===== src/rtl/hazard_ctrl_pkg.sv =====
// Shared types and constants for the scoreboard-based hazard unit:
// instruction class encodings, enable levels and the register-index width helper.
package hazard_ctrl_pkg;

  typedef enum logic [1:0] {
    CLS_ALU  = 2'd0,
    CLS_LOAD = 2'd1,
    CLS_MUL  = 2'd2,
    CLS_DIV  = 2'd3
  } op_class_e;

  localparam logic ENABLE  = 1'b1;
  localparam logic DISABLE = 1'b0;

  // Width of a register index for a file of n registers (never below 1 bit).
  function automatic int idx_w(input int n);
    return (n > 1) ? $clog2(n) : 1;
  endfunction

endpackage : hazard_ctrl_pkg


===== src/rtl/hazard_ctrl_if.sv =====
// ID-stage / redirect / divider signal bundle between the pipeline and hazard_ctrl.
// master = pipeline side driving the request fields, slave = the hazard unit.
interface hazard_ctrl_if
  import hazard_ctrl_pkg::*;
#(
  parameter int ADDR_W  = 32,
  parameter int REG_NUM = 32
);
  localparam int IDX_W = idx_w(REG_NUM);

  logic              id_valid_i;
  logic [IDX_W-1:0]  id_rs1_idx_i;
  logic              id_rs1_used_i;
  logic [IDX_W-1:0]  id_rs2_idx_i;
  logic              id_rs2_used_i;
  logic [IDX_W-1:0]  id_rd_idx_i;
  logic              id_rd_we_i;
  op_class_e         id_class_i;
  logic              jal_jmp_i;
  logic [ADDR_W-1:0] jal_addr_i;
  logic              br_jmp_i;
  logic [ADDR_W-1:0] br_addr_i;
  logic              div_done_i;
  logic [IDX_W-1:0]  div_rd_i;

  logic              stall_o;
  logic              redirect_o;
  logic [ADDR_W-1:0] redirect_addr_o;
  logic              flush_if_o;
  logic              flush_id_o;
  logic              div_busy_o;
  logic [31:0]       stall_cnt_o;

  modport master (
    output id_valid_i, id_rs1_idx_i, id_rs1_used_i, id_rs2_idx_i, id_rs2_used_i,
           id_rd_idx_i, id_rd_we_i, id_class_i, jal_jmp_i, jal_addr_i,
           br_jmp_i, br_addr_i, div_done_i, div_rd_i,
    input  stall_o, redirect_o, redirect_addr_o, flush_if_o, flush_id_o,
           div_busy_o, stall_cnt_o
  );

  modport slave (
    input  id_valid_i, id_rs1_idx_i, id_rs1_used_i, id_rs2_idx_i, id_rs2_used_i,
           id_rd_idx_i, id_rd_we_i, id_class_i, jal_jmp_i, jal_addr_i,
           br_jmp_i, br_addr_i, div_done_i, div_rd_i,
    output stall_o, redirect_o, redirect_addr_o, flush_if_o, flush_id_o,
           div_busy_o, stall_cnt_o
  );

endinterface : hazard_ctrl_if


===== src/rtl/hazard_scoreboard.sv =====
// Per-register pending counters plus divider tracking; reports which ID operands
// are not yet forwardable and whether the ID instruction collides with the divider.
module hazard_scoreboard
  import hazard_ctrl_pkg::*;
#(
  parameter  int REG_NUM  = 32,
  parameter  int LOAD_LAT = 1,
  parameter  int MUL_LAT  = 2,
  parameter  int CNT_W    = 2,
  localparam int IDX_W    = idx_w(REG_NUM)
) (
  input  logic             clk,
  input  logic             rst_n,
  input  logic             i_issue,
  input  op_class_e        i_class,
  input  logic [IDX_W-1:0] i_rd_idx,
  input  logic             i_rd_we,
  input  logic [IDX_W-1:0] i_rs1_idx,
  input  logic             i_rs1_used,
  input  logic [IDX_W-1:0] i_rs2_idx,
  input  logic             i_rs2_used,
  input  logic             i_div_done,
  input  logic [IDX_W-1:0] i_div_rd,
  output logic             o_rs1_blocked,
  output logic             o_rs2_blocked,
  output logic             o_waw,
  output logic             o_struct,
  output logic             o_div_pend
);

  logic [CNT_W-1:0] r_cnt [REG_NUM];
  logic             r_div_pend;
  logic [IDX_W-1:0] r_div_rd_q;

  logic [CNT_W-1:0] w_issue_lat;
  logic             w_rd_write;

  // NOTE: every always_comb output gets a default first so no path leaves it
  // unassigned; otherwise synthesis infers a latch.
  always_comb begin
    w_issue_lat = '0;
    unique case (i_class)
      CLS_LOAD: w_issue_lat = CNT_W'(LOAD_LAT);
      CLS_MUL:  w_issue_lat = CNT_W'(MUL_LAT);
      default:  w_issue_lat = '0;
    endcase
  end

  // The divider result is tracked separately, so DIV never touches the counters.
  assign w_rd_write = i_issue && i_rd_we && (i_rd_idx != '0) && (i_class != CLS_DIV);

  // NOTE: the counter array is a few dozen flops, not a RAM, so it is reset
  // like any other state; a stale count after reset would stall the first issue.
  always_ff @(posedge clk or negedge rst_n) begin
    if (!rst_n) begin
      for (int i = 0; i < REG_NUM; i++) r_cnt[i] <= '0;
    end else begin
      r_cnt[0] <= '0;
      for (int i = 1; i < REG_NUM; i++) begin
        // NOTE: sequential state uses non-blocking assignment so every counter
        // samples the pre-edge values regardless of statement order.
        if (w_rd_write && (i_rd_idx == IDX_W'(i))) r_cnt[i] <= w_issue_lat;
        else if (r_cnt[i] != '0)                   r_cnt[i] <= r_cnt[i] - 1'b1;
      end
    end
  end

  // A DIV issue wins over a simultaneous completion.
  always_ff @(posedge clk or negedge rst_n) begin
    if (!rst_n) begin
      r_div_pend <= DISABLE;
      r_div_rd_q <= '0;
    end else if (i_issue && (i_class == CLS_DIV)) begin
      r_div_pend <= ENABLE;
      r_div_rd_q <= i_rd_idx;
    end else if (i_div_done && (i_div_rd == r_div_rd_q)) begin
      r_div_pend <= DISABLE;
    end
  end

  always_comb begin
    o_rs1_blocked = i_rs1_used && (i_rs1_idx != '0) &&
                    ((r_cnt[i_rs1_idx] != '0) || (r_div_pend && (r_div_rd_q == i_rs1_idx)));
    o_rs2_blocked = i_rs2_used && (i_rs2_idx != '0) &&
                    ((r_cnt[i_rs2_idx] != '0) || (r_div_pend && (r_div_rd_q == i_rs2_idx)));
    o_waw         = i_rd_we && r_div_pend && (i_rd_idx == r_div_rd_q) && (i_rd_idx != '0);
    o_struct      = (i_class == CLS_DIV) && r_div_pend;
    o_div_pend    = r_div_pend;
  end

endmodule : hazard_scoreboard


===== src/rtl/hazard_ctrl.sv =====
// Hazard unit beside ID: combines scoreboard hazards into the ID stall, resolves
// EX-branch vs ID-JAL redirect priority, drives front-end flushes, counts stalls.
module hazard_ctrl
  import hazard_ctrl_pkg::*;
#(
  parameter int ADDR_W   = 32,
  parameter int REG_NUM  = 32,
  parameter int LOAD_LAT = 1,
  parameter int MUL_LAT  = 2,
  parameter int CNT_W    = 2
) (
  input  logic          clk,
  input  logic          rst_n,
  hazard_ctrl_if.slave  bus
);

  logic        w_rs1_blocked;
  logic        w_rs2_blocked;
  logic        w_waw;
  logic        w_struct;
  logic        w_div_pend;
  logic        w_stall;
  logic        w_issue;
  logic [31:0] r_stall_cnt;

  hazard_scoreboard #(
    .REG_NUM  (REG_NUM),
    .LOAD_LAT (LOAD_LAT),
    .MUL_LAT  (MUL_LAT),
    .CNT_W    (CNT_W)
  ) u_scoreboard (
    .clk           (clk),
    .rst_n         (rst_n),
    .i_issue       (w_issue),
    .i_class       (bus.id_class_i),
    .i_rd_idx      (bus.id_rd_idx_i),
    .i_rd_we       (bus.id_rd_we_i),
    .i_rs1_idx     (bus.id_rs1_idx_i),
    .i_rs1_used    (bus.id_rs1_used_i),
    .i_rs2_idx     (bus.id_rs2_idx_i),
    .i_rs2_used    (bus.id_rs2_used_i),
    .i_div_done    (bus.div_done_i),
    .i_div_rd      (bus.div_rd_i),
    .o_rs1_blocked (w_rs1_blocked),
    .o_rs2_blocked (w_rs2_blocked),
    .o_waw         (w_waw),
    .o_struct      (w_struct),
    .o_div_pend    (w_div_pend)
  );

  // An EX redirect kills the ID instruction, so it must never also stall it.
  assign w_stall = bus.id_valid_i && !bus.br_jmp_i &&
                   (w_rs1_blocked || w_rs2_blocked || w_waw || w_struct);
  assign w_issue = bus.id_valid_i && !w_stall && !bus.br_jmp_i;

  always_comb begin
    bus.redirect_o      = DISABLE;
    bus.redirect_addr_o = '0;
    bus.flush_if_o      = DISABLE;
    bus.flush_id_o      = DISABLE;
    if (bus.br_jmp_i) begin
      bus.redirect_o      = ENABLE;
      bus.redirect_addr_o = bus.br_addr_i;
      bus.flush_if_o      = ENABLE;
      bus.flush_id_o      = ENABLE;
    end else if (bus.jal_jmp_i && bus.id_valid_i && !w_stall) begin
      bus.redirect_o      = ENABLE;
      bus.redirect_addr_o = bus.jal_addr_i;
      bus.flush_if_o      = ENABLE;
    end else if (w_stall) begin
      bus.flush_id_o      = ENABLE;
    end
  end

  always_ff @(posedge clk or negedge rst_n) begin
    if (!rst_n)       r_stall_cnt <= '0;
    else if (w_stall) r_stall_cnt <= r_stall_cnt + 32'd1;
  end

  assign bus.stall_o     = w_stall;
  assign bus.div_busy_o  = w_div_pend;
  assign bus.stall_cnt_o = r_stall_cnt;

endmodule : hazard_ctrl


===== src/flat_wrapper.sv =====
// flat-port wrapper written by rule: the top's interface ports become plain ports
module hazard_ctrl_flat import hazard_ctrl_pkg::*;
#(
  parameter int ADDR_W   = 32,
  parameter int REG_NUM  = 32,
  parameter int LOAD_LAT = 1,
  parameter int MUL_LAT  = 2,
  parameter int CNT_W    = 2
)
  (clk, rst_n, bus_id_valid_i, bus_id_rs1_idx_i, bus_id_rs1_used_i, bus_id_rs2_idx_i, bus_id_rs2_used_i, bus_id_rd_idx_i, bus_id_rd_we_i, bus_id_class_i, bus_jal_jmp_i, bus_jal_addr_i, bus_br_jmp_i, bus_br_addr_i, bus_div_done_i, bus_div_rd_i, bus_stall_o, bus_redirect_o, bus_redirect_addr_o, bus_flush_if_o, bus_flush_id_o, bus_div_busy_o, bus_stall_cnt_o);
  hazard_ctrl_if #(.ADDR_W(ADDR_W), .REG_NUM(REG_NUM)) bus_i ();
  input  logic clk;
  input  logic rst_n;
  input wire logic [$bits(bus_i.id_valid_i)-1:0] bus_id_valid_i;
  input wire logic [$bits(bus_i.id_rs1_idx_i)-1:0] bus_id_rs1_idx_i;
  input wire logic [$bits(bus_i.id_rs1_used_i)-1:0] bus_id_rs1_used_i;
  input wire logic [$bits(bus_i.id_rs2_idx_i)-1:0] bus_id_rs2_idx_i;
  input wire logic [$bits(bus_i.id_rs2_used_i)-1:0] bus_id_rs2_used_i;
  input wire logic [$bits(bus_i.id_rd_idx_i)-1:0] bus_id_rd_idx_i;
  input wire logic [$bits(bus_i.id_rd_we_i)-1:0] bus_id_rd_we_i;
  input wire logic [$bits(bus_i.id_class_i)-1:0] bus_id_class_i;
  input wire logic [$bits(bus_i.jal_jmp_i)-1:0] bus_jal_jmp_i;
  input wire logic [$bits(bus_i.jal_addr_i)-1:0] bus_jal_addr_i;
  input wire logic [$bits(bus_i.br_jmp_i)-1:0] bus_br_jmp_i;
  input wire logic [$bits(bus_i.br_addr_i)-1:0] bus_br_addr_i;
  input wire logic [$bits(bus_i.div_done_i)-1:0] bus_div_done_i;
  input wire logic [$bits(bus_i.div_rd_i)-1:0] bus_div_rd_i;
  output wire logic [$bits(bus_i.stall_o)-1:0] bus_stall_o;
  output wire logic [$bits(bus_i.redirect_o)-1:0] bus_redirect_o;
  output wire logic [$bits(bus_i.redirect_addr_o)-1:0] bus_redirect_addr_o;
  output wire logic [$bits(bus_i.flush_if_o)-1:0] bus_flush_if_o;
  output wire logic [$bits(bus_i.flush_id_o)-1:0] bus_flush_id_o;
  output wire logic [$bits(bus_i.div_busy_o)-1:0] bus_div_busy_o;
  output wire logic [$bits(bus_i.stall_cnt_o)-1:0] bus_stall_cnt_o;
  assign bus_i.id_valid_i = bus_id_valid_i;
  assign bus_i.id_rs1_idx_i = bus_id_rs1_idx_i;
  assign bus_i.id_rs1_used_i = bus_id_rs1_used_i;
  assign bus_i.id_rs2_idx_i = bus_id_rs2_idx_i;
  assign bus_i.id_rs2_used_i = bus_id_rs2_used_i;
  assign bus_i.id_rd_idx_i = bus_id_rd_idx_i;
  assign bus_i.id_rd_we_i = bus_id_rd_we_i;
  assign bus_i.id_class_i = bus_id_class_i;
  assign bus_i.jal_jmp_i = bus_jal_jmp_i;
  assign bus_i.jal_addr_i = bus_jal_addr_i;
  assign bus_i.br_jmp_i = bus_br_jmp_i;
  assign bus_i.br_addr_i = bus_br_addr_i;
  assign bus_i.div_done_i = bus_div_done_i;
  assign bus_i.div_rd_i = bus_div_rd_i;
  assign bus_stall_o = bus_i.stall_o;
  assign bus_redirect_o = bus_i.redirect_o;
  assign bus_redirect_addr_o = bus_i.redirect_addr_o;
  assign bus_flush_if_o = bus_i.flush_if_o;
  assign bus_flush_id_o = bus_i.flush_id_o;
  assign bus_div_busy_o = bus_i.div_busy_o;
  assign bus_stall_cnt_o = bus_i.stall_cnt_o;
  hazard_ctrl #(.ADDR_W(ADDR_W), .REG_NUM(REG_NUM), .LOAD_LAT(LOAD_LAT), .MUL_LAT(MUL_LAT), .CNT_W(CNT_W)) u_core (.clk(clk), .rst_n(rst_n), .bus(bus_i));
endmodule

===== config.mk =====
export PLATFORM = ihp-sg13g2
export DESIGN_NAME = hazard_ctrl_flat
export DESIGN_NICKNAME = d
export VERILOG_FILES = /design/src/rtl/hazard_ctrl_pkg.sv /design/src/rtl/hazard_ctrl_if.sv /design/src/rtl/hazard_scoreboard.sv /design/src/rtl/hazard_ctrl.sv /design/src/flat_wrapper.sv
export SDC_FILE = /design/constraint.sdc
export NUM_CORES = 1
export LEC_CHECK = 0
export BUFFER_PORTS_ARGS = -buffer_cell sg13g2_buf_2
export CORE_UTILIZATION = 40
export DETAILED_ROUTE_END_ITERATION = 6
export MAX_ROUTING_LAYER = Metal4
export REMOVE_ABC_BUFFERS = 1
export SYNTH_ARGS = -nofsm -noshare
export SYNTH_HDL_FRONTEND = slang
export SYNTH_SLANG_ARGS = --single-unit

===== constraint.sdc =====
create_clock -name clk -period 1.55 [get_ports clk]
set_clock_uncertainty 0.05 [all_clocks]
set_input_delay 0 -clock clk [delete_from_list [all_inputs] [get_ports clk]]
set_output_delay 0 -clock clk [all_outputs]
set_load 0.01 [all_outputs]

After elaboration in Yosys (flattened, before gate mapping)
Index checks and enable logic that the tools add are counted.
{ "op_classes": {"magnitude_cmp": 2, "muxes": 78, "mul": 0, "addsub": 32, "n_div": 0, "eq_ne": 39, "shifts": 0, "reduce_logical": 127, "bitwise_logic": 2} }
{ "op_table": {"columns": ["operator", "count"], "rows": [
  ["$mux W2", 66],
  ["$reduce_bool A2 Y1", 65],
  ["$eq A5 B5 Y1 const B", 16],
  ["$mux W32", 2],
  ["$sub A2 B1 Y2 const B", 31],
  ["$logic_and A1 B1 Y1", 52],
  ["$eq A5 B4 Y1 const B", 8],
  ["$add A32 B1 Y32 const B", 1],
  ["$bmux W2 S5", 2],
  ["$eq A5 B3 Y1 const B", 4],
  ["$eq A5 B5 Y1", 4],
  ["$reduce_bool A5 Y1", 3],
  ["$ge A6 B6 Y1 const B", 2],
  ["$not A5 Y6", 2],
  ["$eq A5 B2 Y1 const B", 2],
  ["$mux W1", 7],
  ["$eq A5 B1 Y1 const B", 1],
  ["$logic_or A1 B1 Y1", 5],
  ["$eq A2 B2 Y1 const B", 2],
  ["$pmux W2 S2", 1],
  ["$eq A2 B1 Y1 const B", 1],
  ["$logic_not A1 Y1", 2],
  ["$ne A2 B2 Y1 const B", 1]
]} }
{ "word_totals": {"romBits": 0, "out_inout_bits": 69, "ff_bits": 100, "ramBits": 0, "n_memories": 0, "inputBits": 95, "latch_bits": 0} }

Depth between registers and ports, before layout
Gate-level depths: netlist of run 1.
{ "depth": {"word_depth": 19, "ltp_mapped": 14} }

By module
From an unflattened synthesis of run 1, not the netlist that was laid out.
{ "unflattened": {"cells_unflattened": 700, "area_unflattened_um2": 11136.7} }
{ "modules_own_cells": {"columns": ["mod", "instances", "area_each_um2", "cells_each", "seq_area_each_um2"], "rows": [
  ["hazard_scoreboard", 1, 7419.0, 452, 3331.2],
  ["hazard_ctrl", 1, 3717.7, 248, 1567.6]
]} }

Worst setup path before layout of run 1
OpenSTA, ideal clock, no wires.
{ "synth_timing": {"path_type": "register -> register", "from": "register u_core.r_stall_cnt[7] (netlist: u_core.bus.stall_cnt_o[7])", "to": "register u_core.r_stall_cnt[26] (netlist: u_core.bus.stall_cnt_o[26])", "n_path_buf": 1, "period_less_slack_ns": 1.679, "stages_incl_launch_ff": 11, "arrival_ns": 1.504, "required_ns": 1.375, "slack_ns": -0.129, "path_cell_list": "dfrbpq_1 nand2_1 nor3_1 and3_1 and3_1 and2_1 and3_1 nand3_1 buf_4 nor4_1 xor2_1"} }
{ "synth_between": {"elab_chain_cells": 1} }
{ "synth_rtl": {"columns": ["item", "line_no", "source"], "rows": [
  ["from (decl)", "hazard_ctrl.sv:24", "logic [31:0] r_stall_cnt;"],
  ["from (signal assigned)", "hazard_ctrl.sv:77", "else if (w_stall) r_stall_cnt <= r_stall_cnt + 32'd1;"],
  ["$add A32 B1 Y32", "hazard_ctrl.sv:77", null]
]} }
Every way passes these cells.
A chain may end at the register's enable or synchronous reset.

Worst setup path in the final report of run 1
{ "layout_timing": {"from": "register u_core.u_scoreboard.r_cnt[58] in the netlist's numbering", "to": "register u_core.u_scoreboard.r_cnt[4] in the netlist's numbering"} }
{ "layout_between": {"elab_chain_cells": 18, "word_cells_on_any_way": 25, "cone_classes": "mux (7); reduce/logical (18)"} }
{ "layout_rtl": {"columns": ["item", "line_no", "source"], "rows": [
  ["from (decl)", "hazard_scoreboard.sv:31", "logic [CNT_W-1:0] r_cnt [REG_NUM];"],
  ["from (signal, indexed assignment)", "hazard_scoreboard.sv:62", "if (w_rd_write && (i_rd_idx == IDX_W'(i))) r_cnt[i] <= w_issue_lat;"],
  ["$bmux W2 S5, on equally long branches", "hazard_scoreboard.sv:83, hazard_scoreboard.sv:85", null],
  ["$mux W2, on equally long branches (2 in series)", "hazard_scoreboard.sv:83, hazard_scoreboard.sv:85", null],
  ["$reduce_bool A2 Y1, on equally long branches", "hazard_scoreboard.sv:83, hazard_scoreboard.sv:85", null],
  ["$logic_or A1 B1 Y1, on equally long branches", "hazard_scoreboard.sv:83, hazard_scoreboard.sv:85", null],
  ["$logic_and A1 B1 Y1, on equally long branches", "hazard_scoreboard.sv:82, hazard_scoreboard.sv:84", null],
  ["$logic_or A1 B1 Y1 (*) (3 in series)", "hazard_ctrl.sv:53", "(w_rs1_blocked || w_rs2_blocked || w_waw || w_struct);"],
  ["$logic_and A1 B1 Y1 (*)", "hazard_ctrl.sv:52", "assign w_stall = bus.id_valid_i && !bus.br_jmp_i &&"],
  ["$logic_not A1 Y1 (*)", "hazard_ctrl.sv:54", "assign w_issue = bus.id_valid_i && !w_stall && !bus.br_jmp_i;"],
  ["$logic_and A1 B1 Y1 (*) (2 in series)", "hazard_ctrl.sv:54", null],
  ["$logic_and A1 B1 Y1 (*) (3 in series)", "hazard_scoreboard.sv:50", "assign w_rd_write = i_issue && i_rd_we && (i_rd_idx != '0) && (i_class != CLS_DIV);"],
  ["$logic_and A1 B1 Y1 (*)", "hazard_scoreboard.sv:62", null],
  ["$mux W2 or $reduce_bool A2 Y1 (tied branches)", null, null]
]} }
Every way passes the cells marked *; elsewhere a longest branch is shown, timed or not. The select of a mux whose other input is x is not followed.

==> run summary, run 1 <==
====================================================================================================
Placement Rows                                                                                    45
CP max stage cell                                                                       sg13g2_mux2_1
Sinks on Clock Net                                                                               100
ANT nets after route                                                                               0
Fraction of final layout cells sized beyond drive strength 1                                   29.5%
Vias in the first global route                                                                  6564
Initial DRC count                                                                                362
Register-to-register setup slack                                                             -390 ps
Ant diodes                                                                                         0
Count of final setup violators                                                                   136
Setup tns final                                                                            -41960 ps
Htree depth                                                                                        4
Capturing element type of the critical path                                                 register
Switching portion of total power                                                               20.1%
Detailed-route wire length per cell                                                          27.7 um
Layout Cells excl Fill                                                                          1115
# Taps                                                                                             0
Area of combinational cells with multiple inputs                                            6360 um2
Leading post-synthesis cells by cell area                                               sg13g2_dfrbpq_1, sg13g2_mux2_1, sg13g2_and2_1, sg13g2_a21o_1, sg13g2_a22oi_1
Highest attainable clock frequency                                                           516 MHz
Leakage Power                                                                                 903 nW
Switching power                                                                              1.51 mW
Synth area leader                                                                       sg13g2_dfrbpq_1
Area growth syn-to-layout                                                                      42.3%
Max-Slew Margin vs Limit                                                                       82.6%
Sequential standard cell area                                                               4910 um2
Placeable core region                                                                      29100 um2
Power per cell area                                                                       447 nW/um2
Share of synthesized area occupied by flip-flops and latches                                   41.4%
Routability Congestion                                                                         0.635
Filler Cells Inserted                                                                           1547
Clock Root Buffer                                                                       sg13g2_buf_8
Cell area after placement                                                                  14600 um2
Initial DRT Pass Iterations                                                                        4
Most common cell after layout, fill and taps aside                                      sg13g2_buf_1
Setup WS post-layout                                                                         -388 ps
Final Hold Vio Count                                                                               0
Initial antenna violation count                                                                    0
Fin. max-slew vios                                                                                 0
CTS tree                                                                                        done
Total power after layout                                                                     7.52 mW
Required time at the worst-slack endpoint                                                    1690 ps
Post-route fraction of the period consumed by the critical path                                 125%
Floorplan die height                                                                          207 um
HPWL after DPL                                                                              23800 um
Port bufs                                                                                        163
Chip Width                                                                                    207 um
Maximum buffer depth of the clock tree                                                             2
Run status                                                                              complete, but fails checks
Clock-pin slew reported for the worst setup and hold paths after clock tree synthesis          30 ps
Class of the most critical setup path                                                   register to register
All-layer global routing usage                                                                 13.1%
Number of cells after detailed placement                                                        1061
Max-fanout violation count                                                                         1
Residual DRC count                                                                                 0
Share of total power in combinational logic                                                    18.2%
Internal power component                                                                     6.01 mW
Overall overflow remaining after global route                                                      0
Pin count of the biggest net entering global routing                                              17
Vias per Instance                                                                               5.83
Ordered list of cells on the worst path                                                 or2_1 > a221oi_1 > a22oi_1 > a22oi_1 > a221oi_1 > buf_2 > buf_2 > or2_2 > buf_8 > buf_16 > nor4_2 > mux2_1
Gate family responsible for the most delay along the worst path                         simple AND/OR/NAND/NOR gates
Count of cell types in the netlist                                                                34
Final critical delay including setup and external delays                                     1940 ps
Unrepaired setup endpoints after global routing                                                 true
VDD IR-drop max                                                                              4.24 mV
Top library cells by usage in the layout, fill and taps aside                           sg13g2_buf_1, sg13g2_buf_2, sg13g2_dfrbpq_1
Synthesis warning total                                                                            1
Max-cap violations                                                                                 0
Total clock buffers created by CTS                                                                17
Summed instance area of the synthesized netlist                                            11800 um2
IO Pins                                                                                          164
Global-route wire length before repair                                                      45500 um
Synthesis-stage register bit count                                                               100
Worst-margin pin slew                                                                         435 ps
Relative contribution of the clock network to total power                                      31.3%
Violations in the final reports                                                         fanout limit, setup timing
Wire length after detailed routing                                                          30900 um
Initial core utilization                                                                       40.6%
Sequential power share                                                                         50.5%
CP arrival                                                                                   2080 ps
Delay contributed by the slowest stage of the critical path                                   210 ps
Hold crit path type                                                                     input pin to register
Source-to-sink clock delay at the later pin of the worst-skew pair                            310 ps
Average cell area after synthesis                                                           16.5 um2
Post-route cell area                                                                       16800 um2
Number of buffers and inverters on the critical path                                               4
DR vias                                                                                         6496
Number of nets in the layout                                                                    1200
Share of the synthesized area in the top cell type                                             41.4%
Die area                                                                                   42800 um2
Maximum net fanout on the critical path                                                            4
Count of mapped cells out of synthesis                                                           718
Sort of element at the start of the critical path                                           register
====================================================================================================
## power groups by stage
stage	Sequential, mW	Clock, mW	Combinational, mW
after detailed placement	3.81	0	1.05
after floorplan	3.84	0	0.423
after global routing	3.81	2.50	1.46
after CTS	3.79	2.39	1.31
final	3.80	2.36	1.37
after global placement	3.81	0	1.04
## per-layer routing
layer	vias up	wire (um)	track usage (%)
Metal5	-	0	-
Metal2	2942	16700	24.1
Metal4	0	1160	0.177
Metal3	169	13000	14.6
Metal1	3385	-	-
## tightest hold or removal path: cells and delay by family
family	cells	cell delay [ps]
buf+inv	3	240
mux	1	110
## cells in the mapped netlist
cell type,number
sg13g2_nor4_1,14
sg13g2_inv_1,20
sg13g2_nand2b_1,23
sg13g2_nand3b_1,6
sg13g2_o21ai_1,19
sg13g2_nor2b_1,30
sg13g2_buf_8,10
sg13g2_nor2_2,3
sg13g2_a22oi_1,35
sg13g2_mux4_1,3
sg13g2_mux2_1,46
sg13g2_xnor2_1,25
sg13g2_and4_1,2
sg13g2_buf_16,1
sg13g2_a221oi_1,6
sg13g2_nand4_1,31
sg13g2_and2_1,58
sg13g2_a21o_2,1
sg13g2_buf_2,13
sg13g2_xor2_1,26
sg13g2_or4_1,4
sg13g2_buf_1,25
sg13g2_nor3_1,28
sg13g2_nor4_2,13
sg13g2_and3_1,3
sg13g2_or3_1,2
sg13g2_nor2_1,49
sg13g2_nand3_1,20
sg13g2_a21oi_1,9
sg13g2_buf_4,13
sg13g2_or2_1,11
sg13g2_dfrbpq_1,100
sg13g2_a21o_1,36
sg13g2_nand2_1,33
## flip-flops by register name, indices dropped and copies added, names as in the netlist
signal	count
u_core.u_scoreboard.o_div_pend	1
u_core.u_scoreboard.r_cnt	62
u_core.u_scoreboard.r_div_rd_q	5
u_core.bus.stall_cnt_o	32
## final timing paths
path / from / end / cells past startpoint
min in group asynchronous: rst_n / u_core.u_scoreboard.r_cnt[27]$_DFFE_PN0P_ / 3
worst min register to register: u_core.bus.stall_cnt_o[31]$_DFFE_PN0P_ / u_core.bus.stall_cnt_o[31]$_DFFE_PN0P_ / 1
worst max-delay path: u_core.u_scoreboard.r_cnt[58]$_DFFE_PN0P_ / u_core.u_scoreboard.r_cnt[4]$_DFFE_PN0P_ / 12
worst max register to register: u_core.u_scoreboard.r_cnt[58]$_DFFE_PN0P_ / u_core.u_scoreboard.r_cnt[4]$_DFFE_PN0P_ / 12
max in group asynchronous: rst_n / u_core.bus.stall_cnt_o[15]$_DFFE_PN0P_ / 4
worst min-delay path: bus_id_rd_idx_i[0] / u_core.u_scoreboard.r_div_rd_q[0]$_DFFE_PN0P_ / 4
## final cells by class
| type | instances | area share (%) |
|---|---|---|
| timing repair buffer | 430 | 27.5 |
| clock buffer | 17 | 4.45 |
| sequential | 100 | 29.2 |
| multi-input combinational | 536 | 37.8 |
| inverter | 20 | 0.722 |
| clock inverter | 12 | 0.388 |
## kinds of logic (layout without fill, tap and decap cells)
group           count (synthesis)  count (layout)  share of synthesized area (%)
flops                         100             100                           41.4
mux                            49              49                           8.02
buf+inv                        82             479                           7.42
xor+xnor                       51              51                           6.26
simple gates                  330             330                           26.8
compound gates                106             106                           10.1
## metrics by stage
step           utilization (%)  setup WS, ps  hold slack [ps]
2_1_floorplan                -          -551             20.4
3_3_place_gp              50.1          -301              166
3_5_place_dp              50.1          -306              166
4_1_cts                   57.1          -344             15.0
5_1_grt                   57.8          -494             24.8
6_report                  57.8          -388             37.4
## repair_timing
action                     in CTS  in global routing
setup buffers                  19                  9
setup endpoints to repair     136                136
resized for setup             118                 20
gates cloned                    0                  0
hold endpoints to repair        6                  0
hold buffers                    5                  0
pin swaps                      88                 37
(Power assumes the default switching activity.)
==> run 2, diff against run 1 <==
--- a/config.mk
+++ b/config.mk
@@ -5,6 +5,7 @@
 export SDC_FILE = /design/constraint.sdc
 export NUM_CORES = 1
 export LEC_CHECK = 0
+export ABC_AREA = 1
 export BUFFER_PORTS_ARGS = -buffer_cell sg13g2_buf_2
 export CORE_UTILIZATION = 40
 export DETAILED_ROUTE_END_ITERATION = 6
==> run summary, run 2 <==
====================================================================================================
Run status                                                                              complete, but fails checks
Violations in the final reports                                                         fanout limit, setup timing
Most common cell after layout, fill and taps aside                                      sg13g2_buf_1
Synthesis warning total                                                                            1
Unrepaired setup endpoints after global routing                                                 true
Share of the synthesized area in the top cell type                                             43.6%
Beginning of the worst register-to-register path                                        u_core.bus.stall_cnt_o[0]$_DFFE_PN0P_
CTS tree                                                                                        done
Fraction of synthesized area in multiplexers                                                      0%
Overall overflow remaining after global route                                                      0
Power per cell area                                                                       437 nW/um2
Hold crit path type                                                                     input pin to register
Area growth syn-to-layout                                                                      49.1%
Hold path startpoint                                                                    bus_id_class_i[1]
Relative contribution of the clock network to total power                                      32.1%
DR vias                                                                                         7158
Total power after layout                                                                     7.32 mW
Summed instance area of the synthesized netlist                                            11200 um2
Global-route wire length before repair                                                      48200 um
Sinks on Clock Net                                                                               100
HPWL after DPL                                                                              24500 um
Leakage Power                                                                                 769 nW
Highest attainable clock frequency                                                           480 MHz
Most frequent cell after synthesis                                                      sg13g2_nand2_1
Most common cell type on the critical path                                              sg13g2_nand3_1
Fraction of final layout cells sized beyond drive strength 1                                   29.9%
Synthesis-stage register bit count                                                               100
Placement Rows                                                                                    43
VDD IR-drop max                                                                              16.7 mV
Vias in the first global route                                                                  7331
Number of buffers and inverters on the critical path                                               0
Placeable core region                                                                      27200 um2
# Taps                                                                                             0
Detailed-route wire length per cell                                                          24.1 um
Average cell area after synthesis                                                           12.9 um2
Sequential power share                                                                         50.9%
Fin. max-slew vios                                                                                 0
Top cells by count, synth                                                               sg13g2_nand2_1, sg13g2_inv_1, sg13g2_o21ai_1, sg13g2_dfrbpq_1, sg13g2_nor2_1
Final Hold Vio Count                                                                               0
Delay contributed by the slowest stage of the critical path                                   190 ps
Count of cell types in the netlist                                                                28
Class of the most critical setup path                                                   register to register
Setup WS post-layout                                                                         -532 ps
Final critical delay including setup and external delays                                     2080 ps
Biggest register                                                                        u_core.u_scoreboard.r_cnt
Pin count of the biggest net entering global routing                                              17
Required time at the worst-slack endpoint                                                    1680 ps
Die area                                                                                   41000 um2
Max-fanout violation count                                                                         1
Vias per Instance                                                                               5.36
IO Pins                                                                                          164
Initial DRC count                                                                                405
Chip Width                                                                                    203 um
Maximum net fanout on the critical path                                                            3
Switching portion of total power                                                               20.3%
ANT nets after route                                                                               0
Wire length after detailed routing                                                          32200 um
CP arrival                                                                                   2210 ps
Primary flip-flop cell chosen by synthesis mapping                                      sg13g2_dfrbpq_1
Residual DRC count                                                                                 0
Clock-pin slew reported for the worst setup and hold paths after clock tree synthesis          30 ps
Switching power                                                                              1.48 mW
Clock Root Buffer                                                                       sg13g2_buf_8
Min Hold Slack                                                                               21.5 ps
Maximum buffer depth of the clock tree                                                             2
Combinational family with the most area after synthesis                                 simple AND/OR/NAND/NOR gates
Routability Congestion                                                                         0.841
Ordered list of cells on the worst path                                                 nand3_1 > nor2_2 > nand3_1 > nor3_2 > nand3_1 > nor3_2 > nand3_1 > nor2_2 > nand2_2 > nor3_2 > nand3_1 > nor3_2 > nand3_1 > xnor2_1
Final core occ                                                                                 61.6%
All-layer global routing usage                                                                 14.2%
Top library cells by usage in the layout, fill and taps aside                           sg13g2_buf_1, sg13g2_buf_2, sg13g2_o21ai_1
Gate family responsible for the most delay along the worst path                         simple AND/OR/NAND/NOR gates
Initial DRT Pass Iterations                                                                        4
Initial antenna violation count                                                                    0
Synth area leader                                                                       sg13g2_dfrbpq_1
Compound-Gate Fraction of Synth Area                                                           11.7%
Share of synthesized area occupied by flip-flops and latches                                   43.6%
Post-route fraction of the period consumed by the critical path                                 134%
Worst-margin pin slew                                                                         439 ps
Share of total power in combinational logic                                                    17.0%
Filler Cells Inserted                                                                           1440
CP max stage cell                                                                       sg13g2_dfrbpq_2
Max FFs per register                                                                              62
Max-Slew Margin vs Limit                                                                       82.5%
Post-synthesis simple-gate area fraction                                                       31.5%
Synthesized-area fraction occupied by xor and xnor cells                                       4.40%
Sort of element at the start of the critical path                                           register
Port bufs                                                                                        163
Floorplan die height                                                                          203 um
Leading post-synthesis cells by cell area                                               sg13g2_dfrbpq_1, sg13g2_nand2_1, sg13g2_o21ai_1, sg13g2_nor2_1, sg13g2_inv_1
Ant diodes                                                                                         0
Total clock buffers created by CTS                                                                17
Count of final setup violators                                                                   136
Capturing element type of the critical path                                                 register
Max-cap violations                                                                                 0
Source of the critical timing path                                                      u_core.bus.stall_cnt_o[0]$_DFFE_PN0P_
Htree depth                                                                                        4
Source-to-sink clock delay at the later pin of the worst-skew pair                            300 ps
Number of nets in the layout                                                                    1421
Internal power component                                                                     5.84 mW
Initial core utilization                                                                       41.3%
Count of mapped cells out of synthesis                                                           867
====================================================================================================
==> run 2: cell count changes after synthesis, sizes merged, moves of 29 or more <==
| cell | previous run | this run |
|---|---|---|
| nor2 | 52 | 107 |
| mux2 | 46 | 0 |
| inv | 20 | 129 |
| and2 | 58 | 3 |
| nand3 | 20 | 68 |
| a21o | 37 | 0 |
| nand2 | 33 | 178 |
| buf | 62 | 33 |
| o21ai | 19 | 109 |
==> run 2: routing by layer <==
metal	track usage [%]	part of all wire, %	wire [um]
Metal2	24.0	50	16100
Metal3	17.5	48	15400
Metal4	0.0647	2.4	783
Metal5	-	0	0
==> run 2: power by group through the flow <==
stage,clock (mW),combinational [mW],sequential (mW)
6_report,2.35,1.24,3.73
5_1_grt,2.47,1.35,3.73
4_1_cts,2.37,1.17,3.71
3_5_place_dp,0,0.994,3.73
3_3_place_gp,0,0.983,3.74
2_1_floorplan,0,0.364,3.77
==> run 2: worst register-to-register path, stage by stage (launching register included) <==
cell and delay [ps]:
sg13g2_dfrbpq_2 190, sg13g2_nand3_1 150, sg13g2_nor2_2 100, sg13g2_nand3_1 120
sg13g2_nor3_2 110, sg13g2_nand3_1 170, sg13g2_nor3_2 140, sg13g2_nand3_1 140
sg13g2_nor2_2 100, sg13g2_nand2_2 90, sg13g2_nor3_2 110, sg13g2_nand3_1 140
sg13g2_nor3_2 110, sg13g2_nand3_1 140, sg13g2_xnor2_1 120
==> run 2: cells by family (layout without fill, tap and decap cells) <==
logic type,Yosys count,in the layout
simple gates,429,429
flops,100,100
compound gates,142,142
buf+inv,162,631
xor+xnor,34,34
==> run 2: path summary, 6_finish.rpt <==
check / to / slack, ps / cells past startpoint
worst max-delay path: u_core.bus.stall_cnt_o[28]$_DFFE_PN0P_ / -530 / 14
worst min-delay path: u_core.u_scoreboard.r_cnt[52]$_DFFE_PN0P_ / 20 / 4
worst max register to register: u_core.bus.stall_cnt_o[28]$_DFFE_PN0P_ / -530 / 14
worst min register to register: u_core.bus.stall_cnt_o[31]$_DFFE_PN0P_ / 230 / 1
max in group asynchronous: u_core.u_scoreboard.r_cnt[37]$_DFFE_PN0P_ / 630 / 4
min in group asynchronous: u_core.u_scoreboard.r_div_rd_q[4]$_DFFE_PN0P_ / 270 / 2
==> run 2: timing repair <==
| item | in CTS | in global routing |
|---|---|---|
| gates resized for setup | 163 | 57 |
| setup buffers | 89 | 78 |
| cloned | 0 | 0 |
| hold buffers | 11 | 0 |
| hold endpoints to repair | 17 | 0 |
| setup endpoints to repair | 134 | 136 |
| pin swaps | 17 | 34 |
==> run 2: metrics by stage <==
| stage | worst slack [ps] | setup TNS, ps | instances | instance area (um2) |
|---|---|---|---|---|
| global placement | -519 | -45330 | 1234 | 14300 |
| global route | -676 | -67600 | 1336 | 16700 |
| CTS | -415 | -40210 | 1334 | 16400 |
| detailed placement | -508 | -46640 | 1234 | 14300 |
| floorplan | -453 | -21570 | 834 | 10900 |
| finish | -532 | -49220 | 1336 | 16700 |
==> run 2: area by class of cell <==
type                       count  area [um2]  area share [%]
inverter                     129         769            4.60
timing repair buffer         473        4440            26.5
sequential                   100        4920            29.4
clock buffer                  17         749            4.48
clock inverter                12        65.3           0.390
multi-input combinational    605        5800            34.6
==> run 3, diff against run 2 <==
==> constraint.sdc (replaced) <==
create_clock -name clk -period 2.3 [get_ports clk]
set_clock_uncertainty 0.05 [all_clocks]
set_input_delay 0 -clock clk [delete_from_list [all_inputs] [get_ports clk]]
set_output_delay 0 -clock clk [all_outputs]
set_load 0.01 [all_outputs]
==> run summary, run 3 (same netlist as run 2, synthesis figures left out) <==
====================================================================================================
DR vias                                                                                         6152
Max FFs per register                                                                              62
Max-Slew Margin vs Limit                                                                       86.7%
Post-route cell area                                                                       14000 um2
Count of final setup violators                                                                     0
Maximum buffer depth of the clock tree                                                             2
Chip Width                                                                                    203 um
Final critical delay including setup and external delays                                     2150 ps
Hold crit path type                                                                     input pin to register
Post-route fraction of the period consumed by the critical path                                93.6%
Source-to-sink clock delay at the later pin of the worst-skew pair                            300 ps
Floorplan die height                                                                          203 um
Maximum net fanout on the critical path                                                            4
Most common cell type on the critical path                                              sg13g2_nand3_1
Vias per Instance                                                                               5.56
Fraction of final layout cells sized beyond drive strength 1                                   19.2%
CP arrival                                                                                   2290 ps
Pin count of the biggest net entering global routing                                              17
Initial antenna violation count                                                                    0
Total clock buffers created by CTS                                                                17
Wire length after detailed routing                                                          27700 um
Most common cell after layout, fill and taps aside                                      sg13g2_nand2_1
Required time at the worst-slack endpoint                                                    2430 ps
Clock-pin slew reported for the worst setup and hold paths after clock tree synthesis          30 ps
Violations in the final reports                                                         fanout limit
Ordered list of cells on the worst path                                                 nand3_1 > nor2_2 > nand3_1 > nor3_2 > nand3_1 > nor3_2 > nand3_1 > nor2_2 > nand2_2 > nor3_2 > nand3_1 > nor3_2 > nand3_1 > xnor2_1
ANT nets after route                                                                               0
Class of the most critical setup path                                                   register to register
Power per cell area                                                                       334 nW/um2
Final core occ                                                                                 51.7%
Delay contributed by the slowest stage of the critical path                                   190 ps
Setup WS post-layout                                                                          146 ps
All-layer global routing usage                                                                 12.6%
VDD IR-drop max                                                                              4.66 mV
# Taps                                                                                             0
Sort of element at the start of the critical path                                           register
Area growth syn-to-layout                                                                      25.0%
Vias in the first global route                                                                  6459
Cell area after placement                                                                  12800 um2
Routability Congestion                                                                         0.836
Clock Root Buffer                                                                       sg13g2_buf_8
Htree depth                                                                                        4
HPWL after DPL                                                                              22700 um
Ant diodes                                                                                         0
Number of buffers and inverters on the critical path                                               0
Port bufs                                                                                        163
Initial core utilization                                                                       41.3%
CTS tree                                                                                        done
Final Hold Vio Count                                                                               0
Run status                                                                              complete, but fails checks
Placement Rows                                                                                    43
Leakage Power                                                                                 888 nW
Initial DRT Pass Iterations                                                                        4
Gate family responsible for the most delay along the worst path                         simple AND/OR/NAND/NOR gates
Detailed-route wire length per cell                                                          25.1 um
Total power after layout                                                                     4.69 mW
CP max stage cell                                                                       sg13g2_dfrbpq_2
Placeable core region                                                                      27200 um2
Sinks on Clock Net                                                                               100
Number of nets in the layout                                                                    1192
Max-fanout violation count                                                                         1
Worst-margin pin slew                                                                         333 ps
Global-route wire length before repair                                                      42700 um
Overall overflow remaining after global route                                                      0
Top library cells by usage in the layout, fill and taps aside                           sg13g2_nand2_1, sg13g2_buf_2, sg13g2_inv_1
Highest attainable clock frequency                                                           464 MHz
Unrepaired setup endpoints after global routing                                                 true
Pre-CTS setup slack                                                                          55.6 ps
Biggest register                                                                        u_core.u_scoreboard.r_cnt
Die area                                                                                   41000 um2
Capturing element type of the critical path                                                 register
Max-cap violations                                                                                 0
Residual DRC count                                                                                 0
Initial DRC count                                                                                343
Fin. max-slew vios                                                                                 0
IO Pins                                                                                          164
====================================================================================================
-- run 3: cell count changes in the layout (fill, tap and decap cells not counted), moves of 22 or more --
cell	delta
sg13g2_buf_1	-189
sg13g2_nand2_1	+70
sg13g2_nand2_2	-70
sg13g2_inv_1	+32
sg13g2_inv_2	-30
sg13g2_nor2_1	+22
sg13g2_nor2_2	-22
-- run 3: worst paths after layout --
kind                                                              from                                        to  cells past startpoint  slack (ps)
worst max-delay path             u_core.bus.stall_cnt_o[2]$_DFFE_PN0P_    u_core.bus.stall_cnt_o[28]$_DFFE_PN0P_                     14         150
worst min-delay path                                      bus_br_jmp_i    u_core.bus.stall_cnt_o[21]$_DFFE_PN0P_                      5          30
worst max register to register   u_core.bus.stall_cnt_o[2]$_DFFE_PN0P_    u_core.bus.stall_cnt_o[28]$_DFFE_PN0P_                     14         150
worst min register to register  u_core.bus.stall_cnt_o[31]$_DFFE_PN0P_    u_core.bus.stall_cnt_o[31]$_DFFE_PN0P_                      1         230
max in group asynchronous                                        rst_n  u_core.u_scoreboard.r_cnt[2]$_DFFE_PN0P_                      5        1260
min in group asynchronous                                        rst_n    u_core.bus.stall_cnt_o[20]$_DFFE_PN0P_                      2         270
-- run 3: area by class of cell --
class / count / area (um2)
Timing Repair Buffer: 244 / 2240
Clock inverter: 12 / 65.3
Inverter: 129 / 704
Sequential cell: 100 / 4900
Fill cell: 1633 / 13100
Multi-Input combinational cell: 605 / 5370
Clock buffer: 17 / 749
-- run 3: tightest hold or removal path: stages --
cell and delay [ps]:
sg13g2_buf_2 60, sg13g2_nor2b_1 70, sg13g2_nand3_1 100, sg13g2_nor3_2 70, sg13g2_xnor2_1 50
-- run 3: what timing repair did --
action / in CTS / in global routing
hold endpoints to repair: 16 / 0
hold buffers: 11 / 0
gates resized for setup: 0 / 17
setup endpoints to repair: 0 / 40
setup buffers: 0 / 21
-- run 3: report_power, final --
part | switching, mW | internal [mW]
logic | 0.312 | 0.256
registers | 0.0684 | 2.46
clock network | 0.536 | 1.06
total | 0.916 | 3.77
-- run 3: metrics by stage --
stage | hold WS (ps) | cells | setup TNS [ps]
2_1_floorplan | 47.0 | 834 | 0
3_3_place_gp | 169 | 1046 | 0
3_5_place_dp | 170 | 1046 | 0
4_1_cts | 19.4 | 1086 | 0
5_1_grt | 37.4 | 1107 | -177
6_report | 25.8 | 1107 | 0
-- run 3: per-layer routing --
layer | vias up | share of wire, % | global-route usage (%) | wire, um
Metal3 | 115 | 49 | 16.3 | 13700
Metal2 | 2728 | 48 | 20.5 | 13200
Metal4 | 0 | 3.1 | 0.0755 | 851
Metal5 | - | 0 | - | 0
Metal1 | 3309 | - | - | -
